Note: the PDK is modified. The flow below ran on ASAP7 with modified .lib files, in which the cells' delays, pin capacitances and power were randomly rescaled. The results are therefore not those of the original ASAP7. The other PDK files (.lef, .gds, wire RC) are unchanged.

[src/rtl/rob_unit_mp_if.sv]
// Bus bundle for rob_unit_mp: dispatch, writeback, commit and head/occupancy status.
// master is the pipeline side that drives requests; slave is the reorder buffer itself.
interface rob_unit_mp_if #(
  parameter int ROB_ADDR_SIZE  = 5,
  parameter int DEST_ADDR_SIZE = 4,
  parameter int INS_TYPE_SIZE  = 2,
  parameter int WB_PORTS       = 2
) ();
  logic                              flush;
  logic                              add_entry;
  logic [DEST_ADDR_SIZE-1:0]         entry_dest_addr;
  logic [INS_TYPE_SIZE-1:0]          entry_ins_type;
  logic                              entry_finished;
  logic [WB_PORTS-1:0]               wb_valid;
  logic [WB_PORTS*ROB_ADDR_SIZE-1:0] wb_rob_id;
  logic [WB_PORTS-1:0]               wb_exception;
  logic                              commit_head;

  logic [ROB_ADDR_SIZE-1:0]          head_id;
  logic [ROB_ADDR_SIZE-1:0]          tail_id;
  logic                              head_valid;
  logic                              head_finished;
  logic                              head_exception;
  logic [DEST_ADDR_SIZE-1:0]         head_dest_addr;
  logic [INS_TYPE_SIZE-1:0]          head_ins_type;
  logic [ROB_ADDR_SIZE:0]            count;
  logic                              is_full;
  logic                              is_empty;

  modport master (
    output flush, add_entry, entry_dest_addr, entry_ins_type, entry_finished,
           wb_valid, wb_rob_id, wb_exception, commit_head,
    input  head_id, tail_id, head_valid, head_finished, head_exception,
           head_dest_addr, head_ins_type, count, is_full, is_empty
  );

  modport slave (
    input  flush, add_entry, entry_dest_addr, entry_ins_type, entry_finished,
           wb_valid, wb_rob_id, wb_exception, commit_head,
    output head_id, tail_id, head_valid, head_finished, head_exception,
           head_dest_addr, head_ins_type, count, is_full, is_empty
  );
endinterface

[src/rtl/rob_unit_mp.sv]
// Multi-writeback reorder buffer: one allocate per cycle, WB_PORTS finish reports, in-order commit.
// Head outputs are zero-latency reads; adds while full are dropped, unfinished-head commits ignored.
module rob_unit_mp #(
  parameter int ROB_ADDR_SIZE  = 5,
  parameter int DEST_ADDR_SIZE = 4,
  parameter int INS_TYPE_SIZE  = 2,
  parameter int WB_PORTS       = 2
) (
  input logic          clk,
  input logic          reset,
  rob_unit_mp_if.slave bus
);
  localparam int ROB_SIZE = 1 << ROB_ADDR_SIZE;

  typedef struct packed {
    logic                      valid;
    logic                      finished;
    logic                      exception;
    logic [INS_TYPE_SIZE-1:0]  ins_type;
    logic [DEST_ADDR_SIZE-1:0] dest;
  } entry_t;

  entry_t                   rob [ROB_SIZE];
  logic [ROB_ADDR_SIZE-1:0] head_q;
  logic [ROB_ADDR_SIZE-1:0] tail_q;
  logic [ROB_ADDR_SIZE:0]   count_q;

  entry_t                   head_e;
  logic                     full;
  logic                     empty;
  logic                     add_acc;
  logic                     commit_acc;

  logic [ROB_SIZE-1:0]      wb_fin;
  logic [ROB_SIZE-1:0]      wb_exc;
  logic [ROB_ADDR_SIZE-1:0] wb_id;

  assign head_e     = rob[head_q];
  assign full       = (count_q == (ROB_ADDR_SIZE+1)'(ROB_SIZE));
  assign empty      = (count_q == '0);
  // Full is the registered view, so a same-cycle commit never makes room for an add.
  assign add_acc    = bus.add_entry && !full;
  assign commit_acc = bus.commit_head && head_e.valid && head_e.finished;

  // Fold all writeback ports into per-entry finish/exception strobes; hits on one id OR together.
  always_comb begin
    wb_fin = '0;
    wb_exc = '0;
    wb_id  = '0;
    for (int p = 0; p < WB_PORTS; p++) begin
      wb_id = bus.wb_rob_id[p*ROB_ADDR_SIZE +: ROB_ADDR_SIZE];
      if (bus.wb_valid[p]) begin
        wb_fin[wb_id] = 1'b1;
        wb_exc[wb_id] = wb_exc[wb_id] | bus.wb_exception[p];
      end
    end
  end

  always_ff @(posedge clk) begin
    if (reset || bus.flush) begin
      head_q  <= '0;
      tail_q  <= '0;
      count_q <= '0;
      for (int i = 0; i < ROB_SIZE; i++) begin
        rob[i] <= '0;
      end
    end else begin
      // Only entries already valid before this edge take writeback; a slot being allocated does not.
      for (int i = 0; i < ROB_SIZE; i++) begin
        if (rob[i].valid && wb_fin[i]) begin
          rob[i].finished  <= 1'b1;
          rob[i].exception <= rob[i].exception | wb_exc[i];
        end
      end
      if (add_acc) begin
        rob[tail_q].valid     <= 1'b1;
        rob[tail_q].finished  <= bus.entry_finished;
        rob[tail_q].exception <= 1'b0;
        rob[tail_q].ins_type  <= bus.entry_ins_type;
        rob[tail_q].dest      <= bus.entry_dest_addr;
        tail_q                <= tail_q + 1'b1;
      end
      if (commit_acc) begin
        rob[head_q].valid <= 1'b0;
        head_q            <= head_q + 1'b1;
      end
      count_q <= count_q + (ROB_ADDR_SIZE+1)'(add_acc) - (ROB_ADDR_SIZE+1)'(commit_acc);
    end
  end

  assign bus.head_id        = head_q;
  assign bus.tail_id        = tail_q;
  assign bus.head_valid     = head_e.valid;
  assign bus.head_finished  = head_e.valid & head_e.finished;
  assign bus.head_exception = head_e.valid & head_e.exception;
  assign bus.head_dest_addr = head_e.dest;
  assign bus.head_ins_type  = head_e.ins_type;
  assign bus.count          = count_q;
  assign bus.is_full        = full;
  assign bus.is_empty       = empty;
endmodule

[src/flat_wrapper.sv]
// flat-port wrapper written by rule: the top's interface ports become plain ports
module rob_unit_mp_flat 
#(
  parameter int ROB_ADDR_SIZE  = 5,
  parameter int DEST_ADDR_SIZE = 4,
  parameter int INS_TYPE_SIZE  = 2,
  parameter int WB_PORTS       = 2
)
  (clk, reset, bus_flush, bus_add_entry, bus_entry_dest_addr, bus_entry_ins_type, bus_entry_finished, bus_wb_valid, bus_wb_rob_id, bus_wb_exception, bus_commit_head, bus_head_id, bus_tail_id, bus_head_valid, bus_head_finished, bus_head_exception, bus_head_dest_addr, bus_head_ins_type, bus_count, bus_is_full, bus_is_empty);
  rob_unit_mp_if #(.ROB_ADDR_SIZE(ROB_ADDR_SIZE), .DEST_ADDR_SIZE(DEST_ADDR_SIZE), .INS_TYPE_SIZE(INS_TYPE_SIZE), .WB_PORTS(WB_PORTS)) bus_i ();
  input logic clk;
  input logic reset;
  input wire logic [$bits(bus_i.flush)-1:0] bus_flush;
  input wire logic [$bits(bus_i.add_entry)-1:0] bus_add_entry;
  input wire logic [$bits(bus_i.entry_dest_addr)-1:0] bus_entry_dest_addr;
  input wire logic [$bits(bus_i.entry_ins_type)-1:0] bus_entry_ins_type;
  input wire logic [$bits(bus_i.entry_finished)-1:0] bus_entry_finished;
  input wire logic [$bits(bus_i.wb_valid)-1:0] bus_wb_valid;
  input wire logic [$bits(bus_i.wb_rob_id)-1:0] bus_wb_rob_id;
  input wire logic [$bits(bus_i.wb_exception)-1:0] bus_wb_exception;
  input wire logic [$bits(bus_i.commit_head)-1:0] bus_commit_head;
  output wire logic [$bits(bus_i.head_id)-1:0] bus_head_id;
  output wire logic [$bits(bus_i.tail_id)-1:0] bus_tail_id;
  output wire logic [$bits(bus_i.head_valid)-1:0] bus_head_valid;
  output wire logic [$bits(bus_i.head_finished)-1:0] bus_head_finished;
  output wire logic [$bits(bus_i.head_exception)-1:0] bus_head_exception;
  output wire logic [$bits(bus_i.head_dest_addr)-1:0] bus_head_dest_addr;
  output wire logic [$bits(bus_i.head_ins_type)-1:0] bus_head_ins_type;
  output wire logic [$bits(bus_i.count)-1:0] bus_count;
  output wire logic [$bits(bus_i.is_full)-1:0] bus_is_full;
  output wire logic [$bits(bus_i.is_empty)-1:0] bus_is_empty;
  assign bus_i.flush = bus_flush;
  assign bus_i.add_entry = bus_add_entry;
  assign bus_i.entry_dest_addr = bus_entry_dest_addr;
  assign bus_i.entry_ins_type = bus_entry_ins_type;
  assign bus_i.entry_finished = bus_entry_finished;
  assign bus_i.wb_valid = bus_wb_valid;
  assign bus_i.wb_rob_id = bus_wb_rob_id;
  assign bus_i.wb_exception = bus_wb_exception;
  assign bus_i.commit_head = bus_commit_head;
  assign bus_head_id = bus_i.head_id;
  assign bus_tail_id = bus_i.tail_id;
  assign bus_head_valid = bus_i.head_valid;
  assign bus_head_finished = bus_i.head_finished;
  assign bus_head_exception = bus_i.head_exception;
  assign bus_head_dest_addr = bus_i.head_dest_addr;
  assign bus_head_ins_type = bus_i.head_ins_type;
  assign bus_count = bus_i.count;
  assign bus_is_full = bus_i.is_full;
  assign bus_is_empty = bus_i.is_empty;
  rob_unit_mp #(.ROB_ADDR_SIZE(ROB_ADDR_SIZE), .DEST_ADDR_SIZE(DEST_ADDR_SIZE), .INS_TYPE_SIZE(INS_TYPE_SIZE), .WB_PORTS(WB_PORTS)) u_core (.clk(clk), .reset(reset), .bus(bus_i));
endmodule
[config.mk]
export PLATFORM = asap7
export DESIGN_NAME = rob_unit_mp_flat
export DESIGN_NICKNAME = d
export VERILOG_FILES = /design/src/rtl/rob_unit_mp_if.sv /design/src/rtl/rob_unit_mp.sv /design/src/flat_wrapper.sv
export SDC_FILE = /design/constraint.sdc
export NUM_CORES = 1
export LEC_CHECK = 0
export ABC_AREA = 0
export BUFFER_PORTS_ARGS = -buffer_cell BUFx2_ASAP7_75t_R
export CORE_ASPECT_RATIO = 0.8
export CORE_MARGIN = 2
export CORE_UTILIZATION = 50
export CORNER = TC
export CTS_CLUSTER_DIAMETER = 25
export DETAILED_ROUTE_END_ITERATION = 10
export PLACE_DENSITY_LB_ADDON = 0.15
export SLEW_MARGIN = 20
export SYNTH_ARGS = -nofsm -noshare
export SYNTH_HDL_FRONTEND = slang
export SYNTH_SLANG_ARGS = --single-unit
export TC_NLDM_LIB_FILES = /design/modified/asap7sc7p5t_AO_RVT_TT_nldm_211120.lib /design/modified/asap7sc7p5t_INVBUF_RVT_TT_nldm_220122.lib /design/modified/asap7sc7p5t_OA_RVT_TT_nldm_211120.lib /design/modified/asap7sc7p5t_SIMPLE_RVT_TT_nldm_211120.lib /design/modified/asap7sc7p5t_SEQ_RVT_TT_nldm_220123.lib
[constraint.sdc]
# times in ps, capacitances in fF
create_clock -name clk -period 490 [get_ports clk]
set_input_delay 98 -clock clk [delete_from_list [all_inputs] [get_ports clk]]
set_output_delay 98 -clock clk [all_outputs]
set_load 2 [all_outputs]
[asap7_excerpts/config.mk]
# From asap7/config.mk (excerpt)
# The design's config.mk overrides what is set with ?=.
export DONT_USE_CELLS          = *x1p*_ASAP7* *xp*_ASAP7*
export DONT_USE_CELLS          += SDF* ICG*
export IO_PLACER_H             ?= M4
export IO_PLACER_V             ?= M5
export PLACE_DENSITY ?= 0.60
export MIN_ROUTING_LAYER       ?= M2
export MIN_CLK_ROUTING_LAYER   ?= M4
export MAX_ROUTING_LAYER       ?= M7
[asap7_excerpts/tech.lef]
# From asap7/lef/asap7_tech_1x_201209.lef (excerpt)
LAYER M2
  TYPE ROUTING ;
  DIRECTION HORIZONTAL ;
  WIDTH 0.018 ;
  PITCH 0.045 0.036 ;
END M2
LAYER M3
  TYPE ROUTING ;
  DIRECTION VERTICAL ;
  PITCH 0.036 ;
  WIDTH 0.018 ;
END M3
LAYER M4
  TYPE ROUTING ;
  DIRECTION HORIZONTAL ;
  PITCH 0.048 ;
  WIDTH 0.024 ;
END M4
LAYER M5
  TYPE ROUTING ;
  DIRECTION VERTICAL ;
  PITCH 0.048 ;
  WIDTH 0.024 ;
END M5
LAYER M6
  TYPE ROUTING ;
  DIRECTION HORIZONTAL ;
  PITCH 0.064 ;
  WIDTH 0.032 ;
END M6
LAYER M7
  TYPE ROUTING ;
  DIRECTION VERTICAL ;
  PITCH 0.064 ;
  WIDTH 0.032 ;
  TYPE ROUTING ;
  DIRECTION VERTICAL ;
END M7
# From asap7/lef/asap7sc7p5t_28_R_1x_220121a.lef (excerpt)
SITE asap7sc7p5t
  CLASS CORE ;
  SIZE 0.054 BY 0.270 ;
END asap7sc7p5t
[asap7_excerpts/setRC.tcl]
# From asap7/setRC.tcl (excerpt)
# kohm/um and fF/um, for estimates until the routed wires are extracted.
set_layer_rc -layer M2 -resistance 4.62311E-02 -capacitance 1.84542E-01
set_layer_rc -layer M3 -resistance 3.63251E-02 -capacitance 1.53955E-01
set_layer_rc -layer M4 -resistance 2.03083E-02 -capacitance 1.89434E-01
set_layer_rc -layer M5 -resistance 1.93005E-02 -capacitance 1.71593E-01
set_layer_rc -layer M6 -resistance 1.18619E-02 -capacitance 1.76146E-01
set_layer_rc -layer M7 -resistance 1.25311E-02 -capacitance 1.47030E-01
set_wire_rc -signal -resistance 3.23151E-02 -capacitance 1.73323E-01
set_wire_rc -clock -resistance 5.13971E-02 -capacitance 1.44549E-01
[asap7_excerpts/modified/cells.lib]
/* modified .lib: these are not the original PDK's values */
/* Excerpt of the modified library that the flow read. Cells: for some kinds of gate, the type with
   the most instances after synthesis of run 1. It also covers part of the worst setup path after
   layout of run 1. Some of that path's arcs have their delay table, with only the index points near
   the path's slews and loads. The other tables are samples, cut to their first index points. Units
   and nominal conditions, the same in each file, are given once. Everything else is left out. */
/* /design/modified/asap7sc7p5t_AO_RVT_TT_nldm_211120.lib (modified) */
library (asap7sc7p5t_AO_RVT_TT_nldm_211120) {
  delay_model : table_lookup;
  capacitive_load_unit (1,ff);
  leakage_power_unit : "1pW";
  time_unit : "1ps";
  voltage_unit : "1V";
  input_threshold_pct_fall : 50;
  input_threshold_pct_rise : 50;
  nom_voltage : 0.7;
  output_threshold_pct_fall : 50;
  output_threshold_pct_rise : 50;
  slew_lower_threshold_pct_fall : 10;
  slew_lower_threshold_pct_rise : 10;
  slew_upper_threshold_pct_fall : 90;
  slew_upper_threshold_pct_rise : 90;
  lu_table_template (delay_template_7x7_x1) {
    variable_1 : input_net_transition;
    variable_2 : total_output_net_capacitance;
  }
  power_lut_template (power_template_7x7_x1) {
    variable_1 : input_transition_time;
    variable_2 : total_output_net_capacitance;
  }
  cell (AO21x1_ASAP7_75t_R) {
    area : 0.08748;
    leakage_power () {
      value : 66.7332;
    }
    pin (Y) {
      direction : output;
      function : "(A1 * A2) + (B)";
      max_capacitance : 46.08;
      timing () {
        related_pin : "A1";
        timing_sense : positive_unate;
        timing_type : combinational;
        cell_rise (delay_template_7x7_x1) {
          index_1 ("5, 10");
          index_2 ("0.72, 1.44, 2.88");
          values ( \
            "16.3236, 19.5276, 25.3494", \
            "17.4083, 20.6107, 26.4272" \
          );
        }
      }
      internal_power () {
        related_pin : "B";
        when : "(!A1 * !A2)";
        rise_power (power_template_7x7_x1) {
          index_1 ("5, 10");
          index_2 ("0.72, 1.44");
          values ( \
            "0.0980398, 0.101972", \
            "0.0940046, 0.0977149" \
          );
        }
      }
    }
    pin (A1) {
      direction : input;
      capacitance : 0.578266;
      rise_capacitance : 0.578266;
      fall_capacitance : 0.569378;
    }
    pin (A2) {
      direction : input;
      capacitance : 0.592821;
      rise_capacitance : 0.592821;
      fall_capacitance : 0.592394;
    }
    pin (B) {
      direction : input;
      capacitance : 0.593566;
      rise_capacitance : 0.58709;
      fall_capacitance : 0.593566;
    }
  }
}
/* /design/modified/asap7sc7p5t_INVBUF_RVT_TT_nldm_220122.lib (modified) */
library (asap7sc7p5t_INVBUF_RVT_TT_nldm_211120) {
  lu_table_template (delay_template_7x7_x1) {
    variable_1 : input_net_transition;
    variable_2 : total_output_net_capacitance;
  }
  cell (BUFx16f_ASAP7_75t_R) {
    area : 0.32076;
    pin (Y) {
      direction : output;
      function : "A";
      max_capacitance : 737.28;
      timing () {
        related_pin : "A";
        timing_sense : positive_unate;
        timing_type : combinational;
        cell_fall (delay_template_7x7_x1) {
          index_1 ("20, 40");
          index_2 ("11.52, 23.04, 46.08");
          values ( \
            "25.0075, 28.3201, 33.9796", \
            "31.4452, 34.8098, 40.4864" \
          );
        }
      }
    }
    pin (A) {
      direction : input;
      capacitance : 2.31845;
      rise_capacitance : 2.31812;
      fall_capacitance : 2.31845;
    }
  }
  cell (BUFx2_ASAP7_75t_R) {
    area : 0.0729;
    leakage_power () {
      value : 81.8556;
    }
    pin (Y) {
      direction : output;
      function : "A";
      max_capacitance : 92.16;
      timing () {
        related_pin : "A";
        timing_sense : positive_unate;
        timing_type : combinational;
        cell_fall (delay_template_7x7_x1) {
          index_1 ("5, 10");
          index_2 ("1.44, 2.88");
          values ( \
            "17.7302, 20.657", \
            "19.3481, 22.2957" \
          );
        }
      }
    }
    pin (A) {
      direction : input;
      capacitance : 0.528936;
      rise_capacitance : 0.528936;
      fall_capacitance : 0.528888;
    }
  }
  cell (INVx1_ASAP7_75t_R) {
    area : 0.04374;
    leakage_power () {
      value : 32.7416;
    }
    pin (Y) {
      direction : output;
      function : "!A";
      max_capacitance : 46.08;
      timing () {
        related_pin : "A";
        timing_sense : negative_unate;
        timing_type : combinational;
        cell_rise (delay_template_7x7_x1) {
          index_1 ("5, 10");
          index_2 ("0.72, 1.44, 2.88");
          values ( \
            "9.25558, 13.1873, 20.8712", \
            "11.6571, 15.5653, 23.1993" \
          );
        }
      }
    }
    pin (A) {
      direction : input;
      capacitance : 0.830704;
      rise_capacitance : 0.830704;
      fall_capacitance : 0.830327;
    }
  }
}
/* /design/modified/asap7sc7p5t_OA_RVT_TT_nldm_211120.lib (modified) */
library (asap7sc7p5t_OA_RVT_TT_nldm_211120) {
  lu_table_template (delay_template_7x7_x1) {
    variable_1 : input_net_transition;
    variable_2 : total_output_net_capacitance;
  }
  cell (OA211x2_ASAP7_75t_R) {
    area : 0.11664;
    leakage_power () {
      value : 120.419;
    }
    pin (Y) {
      direction : output;
      function : "(A1 * B * C) + (A2 * B * C)";
      max_capacitance : 92.16;
      timing () {
        related_pin : "A1";
        timing_sense : positive_unate;
        timing_type : combinational;
        cell_fall (delay_template_7x7_x1) {
          index_1 ("20, 40, 80");
          index_2 ("1.44, 2.88");
          values ( \
            "47.23, 52.5267", \
            "53.8866, 59.1145", \
            "64.8513, 70.3775" \
          );
        }
      }
    }
    pin (A1) {
      direction : input;
      capacitance : 0.693091;
      rise_capacitance : 0.686035;
      fall_capacitance : 0.693091;
    }
    pin (A2) {
      direction : input;
      capacitance : 0.734009;
      rise_capacitance : 0.733644;
      fall_capacitance : 0.734009;
    }
    pin (B) {
      direction : input;
      capacitance : 0.559213;
      rise_capacitance : 0.559213;
      fall_capacitance : 0.55032;
    }
    pin (C) {
      direction : input;
      capacitance : 0.574325;
      rise_capacitance : 0.574325;
      fall_capacitance : 0.562116;
    }
  }
}
/* /design/modified/asap7sc7p5t_SIMPLE_RVT_TT_nldm_211120.lib (modified) */
library (asap7sc7p5t_SIMPLE_RVT_TT_nldm_211120) {
  lu_table_template (delay_template_7x7_x1) {
    variable_1 : input_net_transition;
    variable_2 : total_output_net_capacitance;
  }
  power_lut_template (power_template_7x7_x1) {
    variable_1 : input_transition_time;
    variable_2 : total_output_net_capacitance;
  }
  cell (AND3x1_ASAP7_75t_R) {
    area : 0.08748;
    leakage_power () {
      value : 50.38;
    }
    pin (Y) {
      direction : output;
      function : "(A * B * C)";
      max_capacitance : 46.08;
      timing () {
        related_pin : "B";
        timing_sense : positive_unate;
        timing_type : combinational;
        cell_fall (delay_template_7x7_x1) {
          index_1 ("10, 20");
          index_2 ("0.72, 1.44");
          values ( \
            "14.7241, 17.1309", \
            "17.7825, 20.1947" \
          );
        }
      }
      internal_power () {
        related_pin : "C";
        rise_power (power_template_7x7_x1) {
          index_1 ("5, 10, 20");
          index_2 ("0.72, 1.44, 2.88");
          values ( \
            "0.0923038, 0.0963302, 0.100658", \
            "0.0892685, 0.0931104, 0.097464", \
            "0.0847936, 0.0882794, 0.090442" \
          );
        }
      }
    }
    pin (A) {
      direction : input;
      capacitance : 0.807964;
      rise_capacitance : 0.80707;
      fall_capacitance : 0.807964;
    }
    pin (B) {
      direction : input;
      capacitance : 0.757631;
      rise_capacitance : 0.757631;
      fall_capacitance : 0.741308;
    }
    pin (C) {
      direction : input;
      capacitance : 0.756637;
      rise_capacitance : 0.756637;
      fall_capacitance : 0.738809;
    }
  }
  cell (FAx1_ASAP7_75t_R) {
    area : 0.20412;
    leakage_power () {
      value : 150.654;
    }
    pin (CON) {
      direction : output;
      function : "(!A * !B) + (!A * !CI) + (!B * !CI)";
      max_capacitance : 46.08;
      timing () {
        related_pin : "A";
        timing_sense : negative_unate;
        timing_type : combinational;
        cell_rise (delay_template_7x7_x1) {
          index_1 ("5, 10");
          index_2 ("0.72, 1.44");
          values ( \
            "15.7377, 20.3543", \
            "17.0486, 21.7093" \
          );
        }
      }
    }
    pin (SN) {
      direction : output;
      function : "(A * B * !CI) + (A * !B * CI) + (!A * B * CI) + (!A * !B * !CI)";
      max_capacitance : 46.08;
    }
    pin (A) {
      direction : input;
      capacitance : 2.41159;
      rise_capacitance : 2.40674;
      fall_capacitance : 2.41159;
    }
    pin (B) {
      direction : input;
      capacitance : 2.63566;
      rise_capacitance : 2.63454;
      fall_capacitance : 2.63566;
    }
    pin (CI) {
      direction : input;
      capacitance : 1.97269;
      rise_capacitance : 1.96984;
      fall_capacitance : 1.97269;
    }
  }
  cell (NAND2x1_ASAP7_75t_R) {
    area : 0.08748;
    leakage_power () {
      value : 82.112;
    }
    pin (Y) {
      direction : output;
      function : "(!A) + (!B)";
      max_capacitance : 46.08;
      timing () {
        related_pin : "A";
        timing_sense : negative_unate;
        timing_type : combinational;
        cell_rise (delay_template_7x7_x1) {
          index_1 ("5, 10");
          index_2 ("0.72, 1.44, 2.88");
          values ( \
            "8.19791, 10.5396, 15.107", \
            "9.55307, 11.9717, 16.5238" \
          );
        }
      }
    }
    pin (A) {
      direction : input;
      capacitance : 1.24763;
      rise_capacitance : 1.24763;
      fall_capacitance : 1.202;
    }
    pin (B) {
      direction : input;
      capacitance : 1.24782;
      rise_capacitance : 1.24594;
      fall_capacitance : 1.24782;
    }
  }
  cell (NOR2x1_ASAP7_75t_R) {
    area : 0.08748;
    leakage_power () {
      value : 64.8296;
    }
    pin (Y) {
      direction : output;
      function : "(!A * !B)";
      max_capacitance : 46.08;
      timing () {
        related_pin : "A";
        timing_sense : negative_unate;
        timing_type : combinational;
        cell_rise (delay_template_7x7_x1) {
          index_1 ("5, 10");
          index_2 ("0.72, 1.44, 2.88");
          values ( \
            "13.6743, 17.808, 25.9515", \
            "15.8897, 20.056, 28.2419" \
          );
        }
      }
    }
    pin (A) {
      direction : input;
      capacitance : 1.21165;
      rise_capacitance : 1.16613;
      fall_capacitance : 1.21165;
    }
    pin (B) {
      direction : input;
      capacitance : 1.23079;
      rise_capacitance : 1.23079;
      fall_capacitance : 1.2278;
    }
  }
  cell (OR3x1_ASAP7_75t_R) {
    area : 0.08748;
    leakage_power () {
      value : 44.4539;
    }
    pin (Y) {
      direction : output;
      function : "(A) + (B) + (C)";
      max_capacitance : 46.08;
      timing () {
        related_pin : "B";
        timing_sense : positive_unate;
        timing_type : combinational;
        cell_fall (delay_template_7x7_x1) {
          index_1 ("20, 40, 80");
          index_2 ("0.72, 1.44");
          values ( \
            "37.469, 41.8094", \
            "42.8901, 47.2834", \
            "51.0512, 55.6687" \
          );
        }
      }
      timing () {
        related_pin : "C";
        timing_sense : positive_unate;
        timing_type : combinational;
        cell_fall (delay_template_7x7_x1) {
          index_1 ("10, 20");
          index_2 ("0.72, 1.44, 2.88");
          values ( \
            "35.1795, 39.5317, 46.7314", \
            "37.7066, 42.0527, 49.2227" \
          );
        }
      }
    }
    pin (A) {
      direction : input;
      capacitance : 0.828113;
      rise_capacitance : 0.828113;
      fall_capacitance : 0.825177;
    }
    pin (B) {
      direction : input;
      capacitance : 0.774287;
      rise_capacitance : 0.75844;
      fall_capacitance : 0.774287;
    }
    pin (C) {
      direction : input;
      capacitance : 0.774687;
      rise_capacitance : 0.757362;
      fall_capacitance : 0.774687;
    }
  }
  cell (XNOR2x2_ASAP7_75t_R) {
    area : 0.16038;
    leakage_power () {
      value : 175.037;
    }
    pin (Y) {
      direction : output;
      function : "(A * B) + (!A * !B)";
      max_capacitance : 92.16;
      timing () {
        related_pin : "A";
        timing_sense : positive_unate;
        timing_type : combinational;
        when : "B";
        cell_rise (delay_template_7x7_x1) {
          index_1 ("5, 10");
          index_2 ("1.44, 2.88, 5.76");
          values ( \
            "20.78, 24.287, 30.3094", \
            "21.8756, 25.3821, 31.4058" \
          );
        }
      }
    }
    pin (A) {
      direction : input;
      capacitance : 1.15746;
      rise_capacitance : 1.15239;
      fall_capacitance : 1.15746;
    }
    pin (B) {
      direction : input;
      capacitance : 1.11901;
      rise_capacitance : 1.11901;
      fall_capacitance : 0.994566;
    }
  }
}
/* /design/modified/asap7sc7p5t_SEQ_RVT_TT_nldm_220123.lib (modified) */
library (asap7sc7p5t_SEQ_RVT_TT_nldm_220123) {
  lu_table_template (delay_template_7x7) {
    variable_1 : input_net_transition;
    variable_2 : total_output_net_capacitance;
  }
  power_lut_template (passive_power_template_7x1) {
    variable_1 : input_transition_time;
  }
  cell (DFFHQNx1_ASAP7_75t_R) {
    area : 0.2916;
    leakage_power () {
      value : 181.492;
    }
    pin (QN) {
      direction : output;
      function : "IQN";
      max_capacitance : 46.08;
    }
    pin (CLK) {
      direction : input;
      capacitance : 0.650388;
      rise_capacitance : 0.65002;
      fall_capacitance : 0.650388;
      internal_power () {
        when : "(!D * !QN)";
        fall_power (passive_power_template_7x1) {
          index_1 ("5, 10");
          values ( \
            "0.602529, 0.598925" \
          );
        }
      }
    }
    pin (D) {
      direction : input;
      capacitance : 0.765586;
      rise_capacitance : 0.765586;
      fall_capacitance : 0.761317;
    }
    ff (IQN,IQNN) {
      clocked_on : "CLK";
      next_state : "!D";
    }
  }
  cell (DFFHQNx3_ASAP7_75t_R) {
    area : 0.32076;
    pin (QN) {
      direction : output;
      function : "IQN";
      max_capacitance : 92.16;
      timing () {
        related_pin : "CLK";
        timing_sense : non_unate;
        timing_type : rising_edge;
        cell_fall (delay_template_7x7) {
          index_1 ("10, 20");
          index_2 ("5.76, 11.52");
          values ( \
            "78.5953, 90.2433", \
            "81.8565, 93.5051" \
          );
        }
      }
    }
    pin (CLK) {
      direction : input;
      capacitance : 0.651109;
      rise_capacitance : 0.651109;
      fall_capacitance : 0.650739;
    }
    pin (D) {
      direction : input;
      capacitance : 0.765392;
      rise_capacitance : 0.765392;
      fall_capacitance : 0.761684;
    }
    ff (IQN,IQNN) {
      clocked_on : "CLK";
      next_state : "!D";
    }
  }
}
The following results are with the modified .lib, not the original.
; ---- Cells and area after synthesis of run 1, for the excerpt's cell types
[synth_cell_usage]
columns = cell_type, count, area_um2
row1 = DFFHQNx1, 309, 90.104
row2 = INVx1, 304, 13.297
row3 = AO21x1, 292, 25.544
row4 = AND3x1, 259, 22.657
row5 = NAND2x1, 207, 18.108
row6 = OR3x1, 152, 13.297
row7 = BUFx2, 144, 10.498
row8 = OA211x2, 139, 16.213
row9 = NOR2x1, 19, 1.662
row10 = XNOR2x2, 9, 1.443
row11 = FAx1, 1, 0.204
row12 = other types (35), 333, 38.608
row13 = total, 2168, 251.636

; ---- Cell delays on the worst setup path of the routed design of run 1
; With extracted wires. A load is pins plus wire; the timer also models wire resistance, so a delay can differ from the table's value at that load.
[layout_launch]
kind = flip-flop to output port
launch_clk_at_ps = 88.2
[layout_path_arcs]
columns = cell_type, arc, edges, wire_delay_in_ps, input_slew_ps, load_cap_fF, arc_delay_ps, out_arrival_ps
row1 = DFFHQNx3, CLK to QN, rise to fall, 0.0, 19.2, 7.00, 83.6, 171.9
row2 = BUFx12f, A to Y, fall to fall, 1.5, 43.4, 22.46, 30.7, 204.0
row3 = BUFx16f, A to Y, fall to fall, 5.0, 26.5, 31.44, 27.5, 236.6
row4 = OA211x2, A1 to Y, fall to fall, 13.4, 47.7, 1.92, 57.6, 307.6
row5 = OR3x1, B to Y, fall to fall, 0.4, 23.2, 0.98, 39.8, 347.9
row6 = AND3x1, B to Y, fall to fall, 0.1, 17.1, 1.41, 19.1, 367.1
row7 = OR3x1, C to Y, fall to fall, 0.2, 12.7, 2.25, 44.0, 411.3
row8 = AND2x2, A to Y, fall to fall, 0.7, 28.0, 1.22, 24.8, 436.8
row9 = BUFx2, A to Y, fall to fall, 0.2, 8.7, 2.28, 20.5, 457.4
[layout_path_end]
arrival_ps = 457.8
required_time_ps = 392.0
setup_slack_ps = -65.8

The following results are with the modified .lib, not the original.
==> impl_metrics.csv, run 1 <==
group,metric,value,unit
power,totalPowerFinal,1460,uW
logic_synthesis,synth_cells,2168,
global_route,grt_pass1_vias,16732,
logic_synthesis,synth_flop_cell,"DFFHQNx1",
setup_path,end_kind,"output port",
cells_and_area,fin_cells,2348,
power,p_sw,406,uW
setup_path,critPathMaxStageDelay,84,ps
clock_network,hold_buffers,0,
logic_synthesis,synthDistinctLibCells,46,
setup_path,rr_worst_depth,17,
logic_synthesis,yosysTopAreaCell,"DFFHQNx1",
power,p_sw_share,27.8,%
sta,drv_slew,0,
power,power_frac_seq,53.9,%
setup_path,critPathArrivalTime,458,ps
drt,routed_wl,6580,um
setup_path,critPathLaunchType,"register",
cells_and_area,fill_cells,2632,
die,start_util,51.1,%
placement,dp_cells,2282,
clock_network,cts_root_buffer,"BUFx8",
die,rows,73,
logic_synthesis,synth_nets,2195,
hold_path,hold_path_class,"register to register",
global_route,grt_pass1_wl,9650,um
setup_path,critPathCapture,"bus_head_dest_addr[3]",
setup_path,critPathSlowestCell,"DFFHQNx3",
placement,dp_slack,-15.2,ps
placement,dpl_cell_area,255,um2
setup_path,path_depth,8,
logic_synthesis,synth_compound_area_share,26.6,%
drt,dr_wl_m4,748,um
clock_network,htree_num_levels,1,
logic_synthesis,synth_xor_area_share,0.637,%
drt,routed-wl-m3,3120,um
power,p_int,1050,uW
outcome,violations,"negative setup slack",
clock_network,clkTransAtPathRegs,19,ps
sta,layout_setup_ws,-65.8,ps
power,power-per-cell-area,5420,mW/mm2
logic_synthesis,synthSimpleGateAreaFrac,25.8,%
cells_and_area,final_nets,2215,
sta,slew_headroom,35.0,%
setup_path,path_delay_family,"simple AND/OR/NAND/NOR gates",
drt,vias,19665,
global_route,grt_overflow_total,0,
logic_synthesis,ys_warn_count,1,
die,ios,53,
clock_network,clk_latency,90,ps
setup_path,cp_num_buf_inv,3,
sta,rsz0062_at_grt,"yes",
sta,min_period,556,ps
placement,gp_congestion,0.625,
drt,first_pass_iters,4,
setup_path,r2r_slack,-44,ps
clock_network,cts.sinks,309,
sta,hold_violations,0,
clock_network,cts_buffers,20,
logic_synthesis,synth_comb_area_leader,"compound AO/OA/AOI/OAI gates",
cells_and_area,stdcell_area,269,um2
clock_network,cts_buffer_depth,3,
cells_and_area,final_layout_size_suffix_gt1_share,24.4,%
drt,via_per_inst,8.38,
clock_network,cts_tree,"built",
sta,max_freq,1.80,GHz
power,vdd_drop_max,2.42,mV
logic_synthesis,synth-async-reset-ratio,0,%
power,p_clk_share,40.1,%
global_route,grt_max_degree,150,
global_route,track_usage,10.7,%
sta,worst-slew-pin-transition,208,ps
sta,period_share,113,%
setup_path,path_cells,"BUFx12f > BUFx16f > OA211x2 > OR3x1 > AND3x1 > OR3x1 > AND2x2 > BUFx2",
setup_path,r2r_end,"u_core.bus.count[2]$_SDFF_PP0_",
placement,post-dp-hpwl,4540,um
die,die_w,29.1,um
power,leakage,0.198,uW
logic_synthesis,ys_ff_latch,309,
die,core,493,um2
cells_and_area,area_growth,7.05,%
setup_path,crit_top_cell,"OR3x1",
logic_synthesis,synth_area,252,um2
logic_synthesis,synth_area_leaders,"DFFHQNx1, AO21x1, AND3x1, NAND2x1, OA211x2",
cells_and_area,antenna_cells,0,
sta,hold_ws,72.8,ps
die,die-area,700,um2
drt,drc_errors,0,
logic_synthesis,synth.top_cell.area_share,35.8,%
logic_synthesis,ys_seq_area_share,35.8,%
logic_synthesis,synth_fa_ha_area_share,0.0811,%
placement,portBuffers,52,
sta,clock_skew,10.7,ps
setup_path,path_max_fanout,35,
drt,antenna_left,0,
setup_path,path_class,"register to output port",
logic_synthesis,avgSynthCellArea,0.116,um2
setup_path,crit_required,392,ps
die,die_h,24.1,um
drt,wl_m2,2600,um
power,pwr-share-comb,6.1,%
drt,drt_iter0_markers,523,
job,max_cap_viol_count,0,
sta,setup_viol,11,
outcome,status,"finished, violations left",
drt,wl_per_cell,2.80,um
==> metrics by stage <==
stage	utilization [%]	setup TNS (ps)
final	54.7	-574
after global routing	54.7	-678
after CTS	54.3	-466
after detailed placement	51.8	-20.6
after global placement	51.8	-15.0
after floorplan	-	-1.87
==> worst register-to-register path: stages (launching register included) <==
cell      delay [ps]
DFFHQNx3          76
BUFx6f            29
BUFx6f            20
BUFx6f            15
BUFx6f            17
NAND2x1            8
OA211x2           37
OR3x1             23
OA21x2            35
BUFx3             20
AOI211x1          25
OR3x2             55
AND3x4            28
FAx1              26
BUFx3             27
XNOR2x2           34
XNOR2x2           28
AND2x2            18
==> cell usage in the layout, fill, tap and decap left out, types with 18 or more instances in the layout <==
master	count
AND3x1	258
BUFx16f	21
BUFx2	46
OAI21x1	37
AO21x1	292
DFFHQNx1	306
AOI211x1	18
AOI21x1	39
OR3x1	152
AND2x2	51
NOR2x1	19
OA22x2	19
OA211x2	139
INVx1	303
OA21x2	60
BUFx3	80
BUFx6f	31
NAND2x1	206
==> synthesized netlist by cell type (3+ instances only) <==
| cell | count |
|---|---|
| OR3x2 | 3 |
| XNOR2x2 | 9 |
| OR2x2 | 11 |
| BUFx6f | 6 |
| OAI21x1 | 37 |
| OR3x1 | 152 |
| NOR2x1 | 19 |
| AND2x2 | 53 |
| INVx1 | 304 |
| AOI211x1 | 18 |
| DFFHQNx1 | 309 |
| AO21x1 | 292 |
| NOR2x2 | 4 |
| BUFx3 | 19 |
| AND3x1 | 259 |
| AO22x1 | 3 |
| BUFx2 | 144 |
| OR4x1 | 6 |
| BUFx12f | 3 |
| OA211x2 | 139 |
| OA21x2 | 60 |
| BUFx4f | 3 |
| INVx2 | 4 |
| OAI22x1 | 8 |
| AOI21x1 | 39 |
| AND4x1 | 9 |
| AO32x1 | 6 |
| NAND2x1 | 207 |
| OA22x2 | 19 |
==> area by class of cell <==
cell class / count / area, um2 / share of cell area (%)
clock buffers: 27 / 7.35 / 2.73
repair buffers: 173 / 18.9 / 7.01
multi-input cells: 1374 / 134 / 49.7
clock inverters: 9 / 0.889 / 0.330
inverters: 310 / 13.8 / 5.14
flip-flops and latches: 309 / 90.2 / 33.5
well taps: 146 / 4.26 / 1.58
==> sequential cells by signal, summed over array words and instances, names as in the netlist, named ones only <==
signal / flops
u_core.bus.tail_id: 5
u_core.bus.count: 6
u_core.bus.head_id: 5
u_core.rob: 288
==> what timing repair did <==
action,in CTS,in global routing
endpoints found under the setup margin,11,20
pin swaps,59,34
gates cloned,3,0
resized for setup,47,16
setup buffers,20,7
==> worst min-delay path by stage <==
stage | cells past startpoint | slack [ps] | start | to
finish | 2 | 73 | u_core.rob[1][6]$_SDFFE_PP0P_ | u_core.rob[1][6]$_SDFFE_PP0P_
global route | 2 | 75 | u_core.rob[1][6]$_SDFFE_PP0P_ | u_core.rob[1][6]$_SDFFE_PP0P_
detailed placement | 2 | 73 | u_core.rob[1][6]$_SDFFE_PP0P_ | u_core.rob[1][6]$_SDFFE_PP0P_
floorplan | 2 | 70 | u_core.rob[11][6]$_SDFFE_PP0P_ | u_core.rob[11][6]$_SDFFE_PP0P_
global placement | 2 | 72 | u_core.rob[1][6]$_SDFFE_PP0P_ | u_core.rob[1][6]$_SDFFE_PP0P_
CTS | 2 | 73 | u_core.rob[1][6]$_SDFFE_PP0P_ | u_core.rob[1][6]$_SDFFE_PP0P_
==> routing by layer <==
| layer | vias to the layer above | GRT usage, % | share of wire (%) |
|---|---|---|---|
| M2 | 10822 | 27.2 | 40 |
| M6 | 0 | 0 | 0 |
| M5 | 0 | 1.24 | 1.6 |
| M4 | 95 | 2.00 | 11 |
| M3 | 1374 | 21.2 | 47 |
| M7 | - | 0 | 0 |
| M1 | 7374 | - | - |
==> power groups by stage <==
| stage | combinational [uW] | sequential (uW) | clock [uW] |
|---|---|---|---|
| after floorplan | 70.4 | 816 | 0 |
| after global placement | 84.0 | 816 | 0 |
| after detailed placement | 84.4 | 817 | 0 |
| after CTS | 86.0 | 789 | 586 |
| after global routing | 91.3 | 786 | 608 |
| final | 88.4 | 787 | 585 |
==> cell families after synthesis <==
family / after synthesis
and+or+nand+nor: 732
DFF: 309
buffers and inverters: 485
AOI/OAI and AO/OA: 631
xor gates and xnor gates: 10
adders and majority gates: 1
Note: power is estimated with default switching activity, not from simulation.
==> run 2: changes to the inputs <==
--- a/config.mk
+++ b/config.mk
@@ -7,3 +7,3 @@
 export LEC_CHECK = 0
-export ABC_AREA = 0
+export ABC_AREA = 1
 export BUFFER_PORTS_ARGS = -buffer_cell BUFx2_ASAP7_75t_R
@@ -11,3 +11,3 @@
 export CORE_MARGIN = 2
-export CORE_UTILIZATION = 50
+export CORE_UTILIZATION = 35
 export CORNER = TC
==> constraint.sdc (replaced) <==
# times in ps, capacitances in fF
create_clock -name clk -period 490 [get_ports clk]
set_input_delay 147 -clock clk [delete_from_list [all_inputs] [get_ports clk]]
set_output_delay 147 -clock clk [all_outputs]
set_load 2 [all_outputs]
The following results are with the modified .lib, not the original.
==> impl_metrics.csv, run 2 <==
group,metric,value,unit
outcome,status,"finished, violations left",
outcome,violations,"negative setup slack",
clock_network,htree_num_levels,1,
cells_and_area,largest_register,"u_core.rob",
logic_synthesis,synth-async-reset-ratio,0,%
cells_and_area,stdcell_area,264,um2
setup_path,end_kind,"output port",
cells_and_area,final_cell_mix,"AO21x1, INVx1, DFFHQNx1, NAND2x1, AO32x1",
sta,hold_violations,0,
placement,portBuffers,52,
logic_synthesis,synth_fa_ha_area_share,0.0844,%
sta,min_period,565,ps
cells_and_area,final_nets,2125,
power,leakage,0.179,uW
die,rows,86,
power,power-per-cell-area,5650,mW/mm2
setup_path,path_class,"register to output port",
logic_synthesis,synth_xor_area_share,0.398,%
placement,dp_slack,-0.964,ps
drt,drc_errors,0,
sta,clock_skew,11.6,ps
job,max_cap_viol_count,0,
cells_and_area,multi_input_area,124,um2
clock_network,cts_tree,"built",
sta,tns,-597,ps
cells_and_area,seqCellArea,90.2,um2
clock_network,cts_buffer_depth,3,
logic_synthesis,synth_area,242,um2
sta,hold_ws,53.1,ps
logic_synthesis,yosysMostFrequentCell,"AO21x1",
cells_and_area,fill_cells,3400,
sta,slew_headroom,25.9,%
die,core,681,um2
drt,vias,19317,
logic_synthesis,yosysTopAreaCell,"DFFHQNx1",
drt,drt_iter0_markers,396,
global_route,track_usage,9.01,%
logic_synthesis,synth_cells,2052,
drt,routed_wl,7200,um
logic_synthesis,ys_warn_count,1,
logic_synthesis,synthSimpleGateAreaFrac,16.8,%
setup_path,path_max_fanout,36,
drt,wl_per_cell,3.09,um
global_route,grt_max_degree,48,
sta,drv_slew,0,
logic_synthesis,synthTopCellsByCount,"AO21x1, INVx1, DFFHQNx1, NAND2x1, AO32x1",
hold_path,min_from,"u_core.rob[11][6]$_SDFFE_PP0P_",
setup_path,r2r_end,"u_core.bus.count[4]$_SDFF_PP0_",
placement,post-dp-hpwl,4980,um
logic_synthesis,synth_comb_area_leader,"compound AO/OA/AOI/OAI gates",
clock_network,cts_root_buffer,"BUFx8",
hold_path,hold_path_class,"register to register",
hold_path,holdPathEnd,"u_core.rob[11][6]$_SDFFE_PP0P_",
cells_and_area,largest_reg_flops,288,
die,start_util,35.5,%
cells_and_area,final_util,38.7,%
die,ios,53,
sta,max_freq,1.77,GHz
power,vdd_drop_max,3.29,mV
setup_path,rr_worst_depth,18,
global_route,grt_overflow_total,0,
setup_path,r2r_slack,-5,ps
logic_synthesis,synth_nets,2079,
logic_synthesis,synth_compound_area_share,34.1,%
sta,period_share,115,%
die,die-area,918,um2
clock_network,clkTransAtPathRegs,20,ps
global_route,grt_pass1_vias,16285,
setup_path,critPathLaunchType,"register",
cells_and_area,area_growth,9.07,%
clock_network,hold_buffers,0,
sta,worst-slew-pin-transition,237,ps
die,die_w,33.4,um
clock_network,cts.sinks,309,
sta,setup_viol,10,
logic_synthesis,synth_area_leaders,"DFFHQNx1, AO21x1, AO32x1, NAND2x1, AOI21x1",
die,die_h,27.5,um
placement,dpl_cell_area,252,um2
sta,layout_setup_ws,-75.4,ps
drt,antenna_left,0,
logic_synthesis,avgSynthCellArea,0.118,um2
cells_and_area,layout_commonest_cell,"AO21x1",
placement,gp_congestion,0.582,
logic_synthesis,ys_seq_area_share,37.3,%
logic_synthesis,synthDistinctLibCells,35,
logic_synthesis,synth.top_cell.area_share,37.3,%
setup_path,crit_required,343,ps
drt,first_pass_iters,4,
setup_path,critPathArrivalTime,418,ps
sta,rsz0062_at_grt,"yes",
clock_network,cts_buffers,21,
drt,via_per_inst,8.30,
logic_synthesis,synth_flop_cell,"DFFHQNx1",
cells_and_area,final_layout_size_suffix_gt1_share,18.9,%
global_route,grt_pass1_wl,10300,um
hold_path,whs_path_depth,1,
clock_network,clk_latency,91,ps
logic_synthesis,ys_ff_latch,309,
cells_and_area,antenna_cells,0,
-- run 2: changes by cell type after synthesis, moves of 19 or more --
cell,change
AND3x1,-167
OR3x1,-130
NAND2x1,+35
AO21x1,+58
OA22x2,-19
OA211x2,-133
AOI21x1,+79
AO32x1,+203
-- run 2: cell type report --
class	count	area share, %
clock buffers	28	2.90
clock inverters	9	0.359
inverters	333	5.73
well taps	216	2.39
multi-input cells	1252	47.1
repair inverters	1	0.0332
repair buffers	180	7.28
flip-flops and latches	309	34.2
-- run 2: cells by family after synthesis --
| logic type | after synthesis |
|---|---|
| AOI/OAI and AO/OA | 793 |
| xor gates and xnor gates | 6 |
| and+or+nand+nor | 452 |
| DFF | 309 |
| adders and majority gates | 1 |
| buffers and inverters | 491 |
-- run 2: power by group --
group | internal (uW) | switching [uW]
registers | 786 | 2.20
logic | 25.6 | 71.9
clock network | 257 | 348
total | 1070 | 422
-- run 2: how the worst max path moves through the flow --
stage | startpoint | endpoint | slack [ps]
after global routing | register | bus_head_dest_addr[2] | -89
after global placement | register | u_core.bus.count[4]$_SDFF_PP0_ | -4
final | register | bus_head_dest_addr[0] | -75
after CTS | register | bus_head_exception | -70
after floorplan | register | bus_head_ins_type[0] | 9
after detailed placement | bus_wb_rob_id[1] | u_core.rob[15][6]$_SDFFE_PP0P_ | -1
-- run 2: worst max-delay path, stage by stage, from the launching register on --
cell and delay, ps:
DFFHQNx3 69, BUFx12f 25, INVx11 15, BUFx12f 21, BUFx12f 20, AO21x1 31, AO21x1 21, AO21x1 21
AO21x1 25, AO21x1 28, NAND2x1 10, BUFx2 20
-- run 2: per-layer routing --
metal	routed length (um)	part of all wire [%]	vias to the layer above	track usage, %
M7	0	0	-	0
M6	0	0	0	0
M5	117	1.6	0	0.985
M4	628	8.7	97	1.82
M3	3320	46	1170	17.4
M2	3130	44	10914	23.5
M1	-	-	7136	-
-- run 2: timing repair --
item | 4_1_cts | 5_1_grt
endpoints found under the setup margin | 10 | 10
cloned | 1 | 2
resized for setup | 33 | 13
endpoints found under the hold margin | 0 | 0
pin swaps | 8 | 15
setup buffers | 8 | 6
-- run 2: through the flow --
stage	std cells	total power, uW
after detailed placement	2277	914
after CTS	2321	1500
after global placement	2277	914
after floorplan	2052	885
after global routing	2328	1520
final	2328	1490
==> run 3: changes to the inputs <==
Settings changed: CELL_PAD_IN_SITES_DETAIL_PLACEMENT from default to 2, CELL_PAD_IN_SITES_GLOBAL_PLACEMENT from default to 2.
The following results are with the modified .lib, not the original.
==> impl_metrics.csv, run 3 (synthesis gave the netlist of run 2 again) <==
group,metric,value,unit
sta,tns,-636,ps
drt,vias,19871,
hold_path,min_from,"u_core.rob[8][6]$_SDFFE_PP0P_",
cells_and_area,final_layout_size_suffix_gt1_share,20.1,%
clock_network,cts_buffers,21,
placement,portBuffers,52,
sta,min_period,566,ps
cells_and_area,antenna_cells,0,
sta,worst-slew-pin-transition,249,ps
drt,wl_m2,3520,um
sta,hold_ws,53.4,ps
cells_and_area,largest_register,"u_core.rob",
cells_and_area,layout_commonest_cell,"AO21x1",
placement,post-dp-hpwl,5430,um
setup_path,critPathLaunchType,"register",
clock_network,htree_num_levels,1,
power,p_sw_share,28.1,%
die,die_w,33.4,um
sta,period_share,115,%
global_route,track_usage,9.99,%
sta,rsz0062_at_grt,"yes",
drt,wl_per_cell,3.42,um
sta,max_freq,1.77,GHz
cells_and_area,final_cell_mix,"AO21x1, INVx1, DFFHQNx1, NAND2x1, AO32x1",
cells_and_area,final_nets,2153,
die,die_h,27.5,um
cells_and_area,final_util,39.4,%
drt,via_per_inst,8.44,
drt,routed-wl-m3,3850,um
clock_network,cts.sinks,309,
hold_path,whs_path_depth,1,
power,vdd_drop_max,2.57,mV
die,ios,53,
job,max_cap_viol_count,0,
setup_path,critPathArrivalTime,419,ps
drt,routed_wl,8050,um
global_route,grt_pass1_vias,18302,
die,start_util,35.5,%
die,die-area,918,um2
clock_network,clkTransAtPathRegs,17,ps
setup_path,crit_required,343,ps
power,p_sw,416,uW
setup_path,rr_worst_depth,19,
setup_path,path_class,"register to output port",
die,rows,86,
clock_network,clk_latency,92,ps
clock_network,cts_tree,"built",
power,pwr-share-comb,6.7,%
setup_path,path_max_fanout,15,
power,totalPowerFinal,1480,uW
global_route,grt_overflow_total,0,
cells_and_area,largest_reg_flops,288,
die,core,681,um2
drt,antenna_left,0,
drt,dr_wl_m4,554,um
power,leakage,0.187,uW
cells_and_area,area_growth,10.9,%
outcome,status,"finished, violations left",
drt,first_pass_iters,4,
power,p_int,1060,uW
sta,drv_slew,0,
global_route,grt_max_degree,44,
sta,setup_viol,10,
placement,gp_congestion,0.599,
power,p_clk_share,39.9,%
drt,drc_errors,0,
power,power-per-cell-area,5510,mW/mm2
sta,slew_headroom,22.3,%
setup_path,end_kind,"output port",
setup_path,r2r_slack,-15,ps
hold_path,holdPathEnd,"u_core.rob[8][6]$_SDFFE_PP0P_",
power,power_frac_seq,53.4,%
setup_path,r2r_end,"u_core.bus.count[4]$_SDFF_PP0_",
cells_and_area,fin_cells,2355,
clock_network,cts_root_buffer,"BUFx8",
hold_path,hold_path_class,"register to register",
sta,layout_setup_ws,-75.5,ps
sta,hold_violations,0,
sta,clock_skew,11.4,ps
global_route,grt_pass1_wl,11400,um
placement,dp_cells,2279,
clock_network,cts_buffer_depth,3,
outcome,violations,"negative setup slack",
drt,drt_iter0_markers,484,
==> run 3: changes by cell type in the layout (fill, tap and decap cells not counted), moves of 2 or more <==
cell,before,now
BUFx12f,11,15
BUFx8,3,5
BUFx2,49,45
BUFx5,1,5
AO21x1,350,348
BUFx6f,33,35
BUFx3,79,97
BUFx16f,18,22
AO21x2,0,2
INVx3,4,2
==> run 3: critical path: stages (launching register included) <==
cell      delay [ps]
DFFHQNx3          76
BUFx6f            28
INVx8             20
BUFx12f           25
NAND2x1            8
AO21x1            25
NAND3x1           18
NAND2x1           13
AOI22x1           20
BUFx6f            23
BUFx3             22
AND2x2            18
BUFx2             19
==> run 3: area by class of cell <==
cell class / instances / area [um2]
clock buffer: 29 / 7.49
clock inverter: 7 / 0.525
fill: 4144 / 413
inverter: 333 / 15.1
multi-input combinational: 1252 / 124
sequential: 309 / 90.2
tap: 216 / 6.30
timing repair buffer: 209 / 24.3
==> run 3: worst max path at each step <==
| stage | depth (start not counted) | endpoint |
|---|---|---|
| after floorplan | 10 | bus_head_ins_type[0] |
| after global placement | 10 | bus_head_ins_type[1] |
| after detailed placement | 10 | bus_head_ins_type[1] |
| after CTS | 12 | bus_head_exception |
| after global routing | 9 | bus_head_exception |
| final | 12 | bus_head_finished |
==> run 3: through the flow <==
step / cell area, um2 / setup WS, ps
CTS: 266 / -77.4
global route: 268 / -93.5
floorplan: 242 / 9.21
global placement: 253 / -0.785
finish: 268 / -75.5
detailed placement: 253 / -3.53
==> run 3: power by group through the flow <==
| stage | clock network, uW | logic (uW) | registers, uW |
|---|---|---|---|
| 3_3_place_gp | 0 | 97.7 | 817 |
| 6_report | 589 | 99.5 | 789 |
| 2_1_floorplan | 0 | 68.7 | 817 |
| 3_5_place_dp | 0 | 98.3 | 817 |
| 4_1_cts | 594 | 99.5 | 790 |
| 5_1_grt | 617 | 104 | 787 |
==> run 3: timing repair <==
item	CTS	global route
resized for setup	55	12
cloned	11	4
hold buffers	0	0
setup buffers	19	7
setup endpoints to repair	9	11
pin swaps	20	19
==> run 3: metal layers <==
| layer | vias to the layer above | track usage, % | part of all wire (%) |
|---|---|---|---|
| M2 | 11671 | 24.9 | 44 |
| M1 | 7192 | - | - |
| M7 | - | 0 | 0 |
| M3 | 913 | 20.3 | 48 |
| M6 | 0 | 0 | 0 |
| M5 | 0 | 1.08 | 1.6 |
| M4 | 95 | 1.91 | 6.9 |
